[src/rtl/lif_pkg.sv]
// ============================================================================
// Module      : lif_pkg
// Description : Shared constants and FSM state encoding for the LIF spike path.
// Revision    : 1.0 - initial release
// ============================================================================
`default_nettype none

package lif_pkg;

   localparam int DEFAULT_CURRENT_W   = 4;
   localparam int DEFAULT_WINDOW_LOG2 = 4;

   typedef enum logic [0:0] {
      IDLE  = 1'b0,
      COUNT = 1'b1
   } lif_state_e;

endpackage

`default_nettype wire

[src/rtl/spike_window_counter.sv]
// ============================================================================
// Module      : spike_window_counter
// Description : Window cycle counter and spike accumulator for rate decoding.
// Revision    : 1.0 - initial release
// ============================================================================
`default_nettype none

module spike_window_counter
   import lif_pkg::*;
#(
   parameter int WINDOW_LOG2 = DEFAULT_WINDOW_LOG2
) (
   input  logic                 clk,
   input  logic                 rst_n,
   input  logic                 run,
   input  logic                 spike,
   output logic [WINDOW_LOG2:0] count,
   output logic                 window_done
);

   logic [WINDOW_LOG2-1:0] win_cnt;
   logic [WINDOW_LOG2:0]   acc;
   logic                   last_cycle;

   assign last_cycle  = &win_cnt;
   // count includes the current cycle's spike so the final window cycle is counted
   assign count       = acc + {{WINDOW_LOG2{1'b0}}, spike};
   assign window_done = run & last_cycle;

   always_ff @(posedge clk or negedge rst_n) begin
      if (!rst_n) begin
         win_cnt <= '0;
         acc     <= '0;
      end else if (!run) begin
         win_cnt <= '0;
         acc     <= '0;
      end else begin
         win_cnt <= win_cnt + 1'b1;
         acc     <= last_cycle ? '0 : count;
      end
   end

endmodule

`default_nettype wire

[src/rtl/spike_rate_decoder.sv]
// ============================================================================
// Module      : spike_rate_decoder
// Description : Windowed spike-count to rate decoder with valid/ready output.
//               Optional rounded smoothing: SPIKE_RATE_DECODER_SMOOTH_EN.
// Revision    : 1.0 - initial release
// ============================================================================
`default_nettype none

module spike_rate_decoder
   import lif_pkg::*;
#(
   parameter int WINDOW_LOG2 = DEFAULT_WINDOW_LOG2,
   parameter int OUT_W       = DEFAULT_CURRENT_W
) (
   input  logic             clk,
   input  logic             rst_n,
   input  logic             spike,
   input  logic             enable,
   output logic [OUT_W-1:0] rate,
   output logic             rate_valid,
   input  logic             rate_ready,
   output logic             overrun,
   output logic             busy
);

   localparam int             SHIFT   = WINDOW_LOG2 - OUT_W;
   localparam logic [0:0]     S_IDLE  = IDLE;
   localparam logic [0:0]     S_COUNT = COUNT;
   localparam logic [OUT_W:0] SAT_MAX = {1'b0, {OUT_W{1'b1}}};

   logic [0:0]         state;
   logic               run;
   logic               window_done;
   logic [WINDOW_LOG2:0] count;
   logic [WINDOW_LOG2:0] shifted;
   logic [OUT_W:0]     scaled;
   logic [OUT_W-1:0]   result;
   logic [OUT_W-1:0]   load_val;

   assign busy = (state == S_COUNT);
   // a low enable in COUNT aborts this very cycle, so it is never counted
   assign run  = busy & enable;

   spike_window_counter #(
      .WINDOW_LOG2 (WINDOW_LOG2)
   ) u_counter (
      .clk         (clk),
      .rst_n       (rst_n),
      .run         (run),
      .spike       (spike),
      .count       (count),
      .window_done (window_done)
   );

   assign shifted = count >> SHIFT;
   assign scaled  = shifted[OUT_W:0];
   assign result  = (scaled > SAT_MAX) ? SAT_MAX[OUT_W-1:0] : scaled[OUT_W-1:0];

`ifdef SPIKE_RATE_DECODER_SMOOTH_EN
   logic           first_done;
   logic [OUT_W:0] avg_sum;

   assign avg_sum  = {1'b0, rate} + {1'b0, result} + {{OUT_W{1'b0}}, 1'b1};
   assign load_val = first_done ? avg_sum[OUT_W:1] : result;

   always_ff @(posedge clk or negedge rst_n) begin
      if (!rst_n) begin
         first_done <= 1'b0;
      end else if (window_done) begin
         first_done <= 1'b1;
      end
   end
`else
   assign load_val = result;
`endif

   always_ff @(posedge clk or negedge rst_n) begin
      if (!rst_n) begin
         state      <= S_IDLE;
         rate       <= '0;
         rate_valid <= 1'b0;
         overrun    <= 1'b0;
      end else begin
         if (state == S_IDLE) begin
            if (enable) state <= S_COUNT;
         end else begin
            if (!enable) state <= S_IDLE;
         end

         overrun <= window_done & rate_valid & ~rate_ready;

         if (window_done) begin
            rate       <= load_val;
            rate_valid <= 1'b1;
         end else if (rate_valid && rate_ready) begin
            rate_valid <= 1'b0;
         end
      end
   end

endmodule

`default_nettype wire

[config.mk]
export PLATFORM = asap7
export DESIGN_NAME = spike_rate_decoder
export DESIGN_NICKNAME = d
export VERILOG_FILES = /design/src/rtl/lif_pkg.sv /design/src/rtl/spike_window_counter.sv /design/src/rtl/spike_rate_decoder.sv
export SDC_FILE = /design/constraint.sdc
export NUM_CORES = 1
export LEC_CHECK = 0
export BUFFER_PORTS_ARGS = -buffer_cell BUFx2_ASAP7_75t_R
export CAP_MARGIN = 5
export CORE_UTILIZATION = 38
export CORNER = BC
export DETAILED_ROUTE_END_ITERATION = 6
export GPL_ROUTABILITY_DRIVEN = 1
export HOLD_SLACK_MARGIN = 3.0
export SKIP_CTS_REPAIR_TIMING = 1
export SLEW_MARGIN = 20
export SYNTH_ARGS = -nofsm -noshare
export SYNTH_HDL_FRONTEND = slang
export SYNTH_SLANG_ARGS = --single-unit
[constraint.sdc]
# times in ps, capacitances in fF
create_clock -name clk -period 250 [get_ports clk]
set_input_delay 50 -clock clk [delete_from_list [all_inputs] [get_ports clk]]
set_output_delay 50 -clock clk [all_outputs]
set_load 2 [all_outputs]
After elaboration in Yosys (flattened, before gate mapping). Index checks and enable logic that the tools add are counted.

Output and inout bits: 7. Logic and storage cells: 24. Register bits after elaboration: 16.

Reduce and logical (&&, ||, !) cells: 3. Mux-type cells: 7. $lt $le $gt $ge: 1. Bitwise gates (word level): 5. Add/subtract/negate cells: 2.

Operator list (count): $mux W5 (2); $mux W4 (2); $add A5 B1 Y5 (1); $gt A5 B4 Y1 const B (1); $add A4 B1 Y4 const B (1); $and A1 B1 Y1 (4); $reduce_and A4 Y1 (1); $mux W1 (3); $reduce_bool A2 Y1 (1); $logic_and A1 B1 Y1 (1); $not A1 Y1 (1).

Depth between registers and ports, before layout. Gate-level depths: netlist of the first run.

Depth in word-level cells: 4. Mapped depth: 5. Depth with buffers taken out: 4.

Cells and area by module. From an unflattened synthesis of the first run, not the netlist that was laid out.

Cells, all modules: 63. Area, all modules: 10.512 um2.

By module, submodules not included: spike_window_counter (area an instance 6.357 um2, sequential area each 3.412 um2, times used 1, cells each 37); spike_rate_decoder (area an instance 4.155 um2, sequential area each 2.654 um2, times used 1, cells each 26).

Worst setup path before layout of the first run. Ideal clock, no wire load.

Kind: reg2reg. From: reg u_counter.win_cnt[0]. To: reg rate[1]. Required time: 235.3 ps. Cell stages (with the launch flop): 6. Arrival time: 154.4 ps. Library setup time: 14.7 ps. Setup slack: 80.8 ps. Period minus slack after synthesis: 169.2 ps. Buffers on the path: 1. Path through: DFFASRHQNx1 OR3x2 OR4x1 BUFx6f NAND2x1 OA31x2.

Longest elaborated chain between the ends: 2.

Ends and longest elaborated chain: start, declared (RTL line spike_window_counter.sv:21) `logic [WINDOW_LOG2-1:0] win_cnt;`; start signal, assigned (RTL line spike_window_counter.sv:38) `win_cnt <= win_cnt + 1'b1;`; $reduce_and A4 Y1 (RTL line spike_window_counter.sv:25) `assign last_cycle = &win_cnt;`; $and A1 B1 Y1 (RTL line spike_window_counter.sv:28) `assign window_done = run & last_cycle;`; end signal, assigned (RTL line spike_rate_decoder.sv:93) `rate <= load_val;`; end, declared (RTL line spike_rate_decoder.sv:19) `output logic [OUT_W-1:0] rate,`.

No other way between the ends. A chain may end at the register's enable or synchronous reset.

Final worst setup path of the first run.
From: reg u_counter.win_cnt[0]. To: reg rate[2].

The elaborated chain is that of the path after synthesis.

==> metrics.cfg, run 1 <==
[synthesis]
synth.distinct_cells=19
synth_top_area_share_pct=55.1
ys_ff_latch=16
postSynthCellCount=68
syn_avg_cell_area_um2=0.162
synthFlopType=DFFASRHQNx1
syn-cell-area_um2=11.0
yosysWarningCount=1
synth.area.top_cells=DFFASRHQNx1, AND2x2, NAND2x1
async_flop_share_pct=100
seq_area_frac_synth_pct=55.1
yosys.area.top_type=DFFASRHQNx1

[setup_path]
crit_slowest_cell=DFFASRHQNx1
r2r-start=u_counter.win_cnt[0]
reg2reg_to=rate[2]
reg2regPathDepth=4
cp-startpoint=u_counter.win_cnt[0]
worst_ep_required_time_ps=268
end_kind=flop
critPathMaxStageDelay_ps=53
path_cells=OR3x2, OR4x1, NAND2x1, OA31x2
r2r_setup_slack_ps=57
crit_end=rate[2]
cp-start-kind=flop
worstPathArrival_ps=211
crit_type=reg -> reg
cp_max_fo=10

[sta]
rsz0062_at_grt=false
slew_violations=0
fin_crit_sh_pct=77.0
fin_tns_setup_ps=0
hold_ws_ps=20.0
finClkSkew_ps=1.88
fmax_mhz=5190
final_hold_viol_count=0
min_period_ps=193
slew_headroom_pct=78.8
tightest_slew_ps=67.8
setup_ws_ps=57.5
finalSetupViolCount=0

[global_route]
grt_pass1_wl_um=272
grt-ovfl-total=0
grt_max_degree=17
grt_util_all_layers_pct=4.09
first_global_vias=631

[clock_network]
cts_tree=done
insertion_delay_ps=31
cts-root-buf=BUFx2
clock-sinks=16
h-tree-depth=1
cts_made_buffers=3
clock_path_buffers=2
clk_pin_slew_worst_paths_ps=19

[floorplanning]
core-area_um2=27.4
die_w_um=7.38
die_h_um=7.38
rows=19
die_area_um2=54.5
num_io_pins=12
start_util_pct=40.1

[routing]
drt-m2-wl_um=61
maxUsedRoutingLayer=M5
m4_length_um=13
first_iter_violations=4
routed-wl-m3_um=74
routed_wirelength_um=154
ant_nets=0
num_vias=630
post_drt_wl_per_cell_um=1.15
post-route-drc-count=0
dr.pass1.iters=2
vias_per_cell=4.70

[placed_design]
port_buffers=11
place_ws_ps=60.9
placedCellCount=131
place.gp.congestion=0.459
hpwl_um=119
postPlaceCellArea_um2=13.4

[worst_hold_path]
holdCritPathClass=in -> reg

[finish]
instances_no_fill=134
layout.nets=103
num_antenna_cells=0
utilization_pct=49.8
area_delta_synth_final_pct=24.0
final_area_um2=13.6
drive_gt1_share_pct=37.5

[run]
max-cap-violations=0

[pwr]
power.total_mw=0.125
power_density_nw_per_um2=9150
p_leak_nw=6.12
peakVddDrop_mv=3.11

[outcome]
status=finished, final reports clean

## final cells by class
class	instances	area (um^2)
Clock buffer	3	0.219
Fill cell	153	13.8
Inverter	11	0.481
Multi-Input combinational cell	39	4.27
Sequential cell	16	6.07
Tap cell	38	1.11
Tie cell	16	0.700
Timing Repair Buffer	11	0.802
## Yosys cell counts, types with 2 or more instances
| library cell | count |
|---|---|
| DFFASRHQNx1 | 16 |
| INVx1 | 11 |
| AND2x2 | 8 |
| NAND2x1 | 6 |
| AND3x1 | 4 |
| OA21x2 | 4 |
| XNOR2x2 | 3 |
| NOR2x1 | 2 |
| OA31x2 | 2 |
| OAI21x1 | 2 |
| XOR2x2 | 2 |
## metal layers
layer	vias up	track usage [%]
M6	0	0
M7	-	0
M2	344	9.46
M4	7	1.84
M5	0	1.55
M1	254	-
M3	25	7.42
## power by group
part / internal, mW / leakage [nW] / total (mW) / switching, mW
combinational: 0.00614 / 4.25 / 0.0149 / 0.00877
sequential: 0.0642 / 1.74 / 0.0661 / 0.00184
clock: 0.0164 / 0.130 / 0.0439 / 0.0275
## worst min path at each step
stage,cells past startpoint,endpoint,from,slack [ps]
floorplan,0,busy,rst_n,33
global placement,1,rate_valid,rate_valid,41
detailed placement,1,rate_valid,rate_valid,42
CTS,1,busy,enable,19
global route,1,busy,enable,19
finish,1,busy,enable,20
## cells in the final DEF (no fill, tap or decap)
cell type     n
DFFASRHQNx1  16
TIEHIx1      16
BUFx2        14
INVx1        11
AND2x2        8
NAND2x1       6
OA21x2        4
AND3x1        4
XNOR2x2       3
NOR2x1        2
OAI21x1       2
XOR2x2        2
OA31x2        2
OR3x2         1
OR4x1         1
OR3x1         1
OR5x1         1
OR2x2         1
OA22x2        1
## critical path, delay by kind of cell (launching register included)
family | cells | cell delay [ps]
flip-flops | 1 | 53
AO/OA/AOI/OAI | 1 | 22
AND/OR/NAND/NOR | 3 | 102
## sequential cells by signal (all words and copies together) (netlist names)
signal,count
rate,4
u_counter.win_cnt,4
u_counter.acc,5
rate_valid,1
overrun,1
busy,1
## logic make-up (layout without fill, tap and decap cells)
| family | after synthesis | in the layout | synth area share [%] |
|---|---|---|---|
| AO/OA/AOI/OAI | 9 | 9 | 11.1 |
| flip-flops | 16 | 16 | 55.1 |
| buffers and inverters | 12 | 25 | 5.70 |
| other | 1 | 16 | 0.397 |
| AND/OR/NAND/NOR | 25 | 25 | 20.4 |
| XOR/XNOR | 5 | 5 | 7.28 |
No activity file was read; power rests on OpenSTA's default activity.
==> inputs of run 2 (changes only) <==
==> constraint.sdc (replaced) <==
# times in ps, capacitances in fF
create_clock -name clk -period 190 [get_ports clk]
set_input_delay 38 -clock clk [delete_from_list [all_inputs] [get_ports clk]]
set_output_delay 38 -clock clk [all_outputs]
set_load 2 [all_outputs]
==> metrics.cfg, run 2 (synthesized netlist as in run 1, its figures left out) <==
[global_route]
grt-ovfl-total=0  ; unchanged
grt_util_all_layers_pct=4.02  ; -0.072 points
grt_max_degree=17  ; unchanged
first_global_vias=626  ; -0.79%
grt_pass1_wl_um=269  ; -1.1%

[setup_path]
cp-start-kind=flop
critPathMaxStageDelay_ps=51  ; -2 ps
crit_slowest_cell=DFFASRHQNx1
end_kind=flop
cp_max_fo=10  ; unchanged
worstPathArrival_ps=199  ; -12 ps
worst_ep_required_time_ps=208  ; -60 ps
crit_type=reg -> reg
path_cells=OR3x2, OR4x2, NAND2x1, OA31x2

[floorplanning]
rows=19  ; unchanged
num_io_pins=12  ; unchanged
die_h_um=7.38  ; unchanged
core-area_um2=27.4  ; unchanged
die_w_um=7.38  ; unchanged
start_util_pct=40.1  ; unchanged
die_area_um2=54.5  ; unchanged

[finish]
layout.nets=104  ; +0.97%
utilization_pct=50.1  ; +0.37 points
top_register=u_counter.acc
final_area_um2=13.7  ; +0.75%
nFillCells=161  ; +5.2%
num_antenna_cells=0  ; unchanged
area_delta_synth_final_pct=24.9
drive_gt1_share_pct=39.2  ; +1.7 points
final_cell_mix=DFFASRHQNx1, TIEHIx1, BUFx2
largest_register_ffs=5  ; unchanged
top_regs=u_counter.acc: 5 flops, rate: 4 flops, u_counter.win_cnt: 4 flops

[routing]
post-route-drc-count=0  ; unchanged
ant_nets=0  ; unchanged
vias_per_cell=4.76  ; +1.1%
dr.pass1.iters=1  ; -1
first_iter_violations=0  ; -4
routed_wirelength_um=150  ; -2.6%
post_drt_wl_per_cell_um=1.11  ; -3.3%
num_vias=642  ; +1.9%

[clock_network]
cts_made_buffers=3  ; unchanged
clock_path_buffers=2  ; unchanged
h-tree-depth=1  ; unchanged
insertion_delay_ps=31  ; about the same
cts_tree=done
clock-sinks=16  ; unchanged
cts-root-buf=BUFx2
clk_pin_slew_worst_paths_ps=18  ; about the same

[worst_hold_path]
holdCritPathClass=in -> reg

[pwr]
p_leak_nw=6.27  ; +2.5%
power_density_nw_per_um2=12000  ; +31%
power.total_mw=0.165  ; +32%
peakVddDrop_mv=4.96  ; +59%

[sta]
setup_ws_ps=9.51  ; -48.0 ps
fmax_mhz=5540  ; +6.7%
fin_crit_sh_pct=95.0  ; +18 points
finalSetupViolCount=0  ; unchanged
tightest_slew_ps=49.6  ; -18.2 ps
final_hold_viol_count=0  ; unchanged
rsz0062_at_grt=false
slew_headroom_pct=84.5  ; +5.7 points
finClkSkew_ps=1.51  ; -0.370 ps
min_period_ps=180  ; -12.0 ps
slew_violations=0  ; unchanged
fin_tns_setup_ps=0  ; unchanged

[placed_design]
postPlaceCellArea_um2=13.5  ; +0.65%
port_buffers=11  ; unchanged
place.gp.congestion=0.459  ; about the same
hpwl_um=119  ; -0.42%
place_ws_ps=3.69  ; -57.2 ps

[outcome]
status=finished, final reports clean

[run]
max-cap-violations=0  ; unchanged

==> run 2: changes by cell type in the layout (fill, tap and decap cells not counted) <==
cell	change
OR4x1	-1
OR4x2	+1
BUFx3	+1
==> run 2: per-layer routing <==
metal / track usage [%] / routed length, um
M7: 0 / 0
M6: 0 / 0
M5: 1.63 / 3
M4: 2.00 / 12
M3: 7.36 / 70
M2: 8.92 / 63
==> run 2: area by class of cell <==
| class | count | area [um^2] | area share (%) |
|---|---|---|---|
| flip-flops and latches | 16 | 6.07 | 44.1 |
| inverters | 11 | 0.481 | 3.50 |
| clock buffers | 3 | 0.219 | 1.59 |
| multi-input cells | 39 | 4.29 | 31.2 |
| well taps | 38 | 1.11 | 8.06 |
| tie cells | 16 | 0.700 | 5.09 |
| repair buffers | 12 | 0.889 | 6.47 |
==> run 2: final timing paths <==
kind                                    end  slack [ps]  depth (start not counted)            startpoint
setup / recovery                    rate[2]          10                          4  u_counter.win_cnt[1]
hold / removal                         busy           8                          1                enable
hold reg to reg                  rate_valid          41                          1            rate_valid
setup reg to reg                    rate[2]          10                          4  u_counter.win_cnt[1]
max in group asynchronous        rate_valid         169                          1                 rst_n
min in group asynchronous  u_counter.acc[3]          10                          1                 rst_n
==> run 2: where the power goes <==
part | total, mW | internal (mW) | switching (mW)
logic | 0.0206 | 0.00861 | 0.0120
clock network | 0.0574 | 0.0215 | 0.0359
registers | 0.0867 | 0.0846 | 0.00214
total | 0.165 | 0.115 | 0.0500
==> run 2: worst max-delay path, delay by kind of cell (launching register included) <==
| kind | cells | cell delay (ps) |
|---|---|---|
| AOI/OAI and AO/OA | 1 | 22 |
| and+or+nand+nor | 3 | 93 |
| DFF | 1 | 51 |
==> run 2: per-stage QoR <==
| stage | cells | hold slack, ps |
|---|---|---|
| 2_1_floorplan | 83 | 21.1 |
| 3_5_place_dp | 132 | 41.8 |
| 3_3_place_gp | 132 | 41.2 |
| 4_1_cts | 135 | 7.42 |
| 5_1_grt | 135 | 6.15 |
| 6_report | 135 | 8.24 |
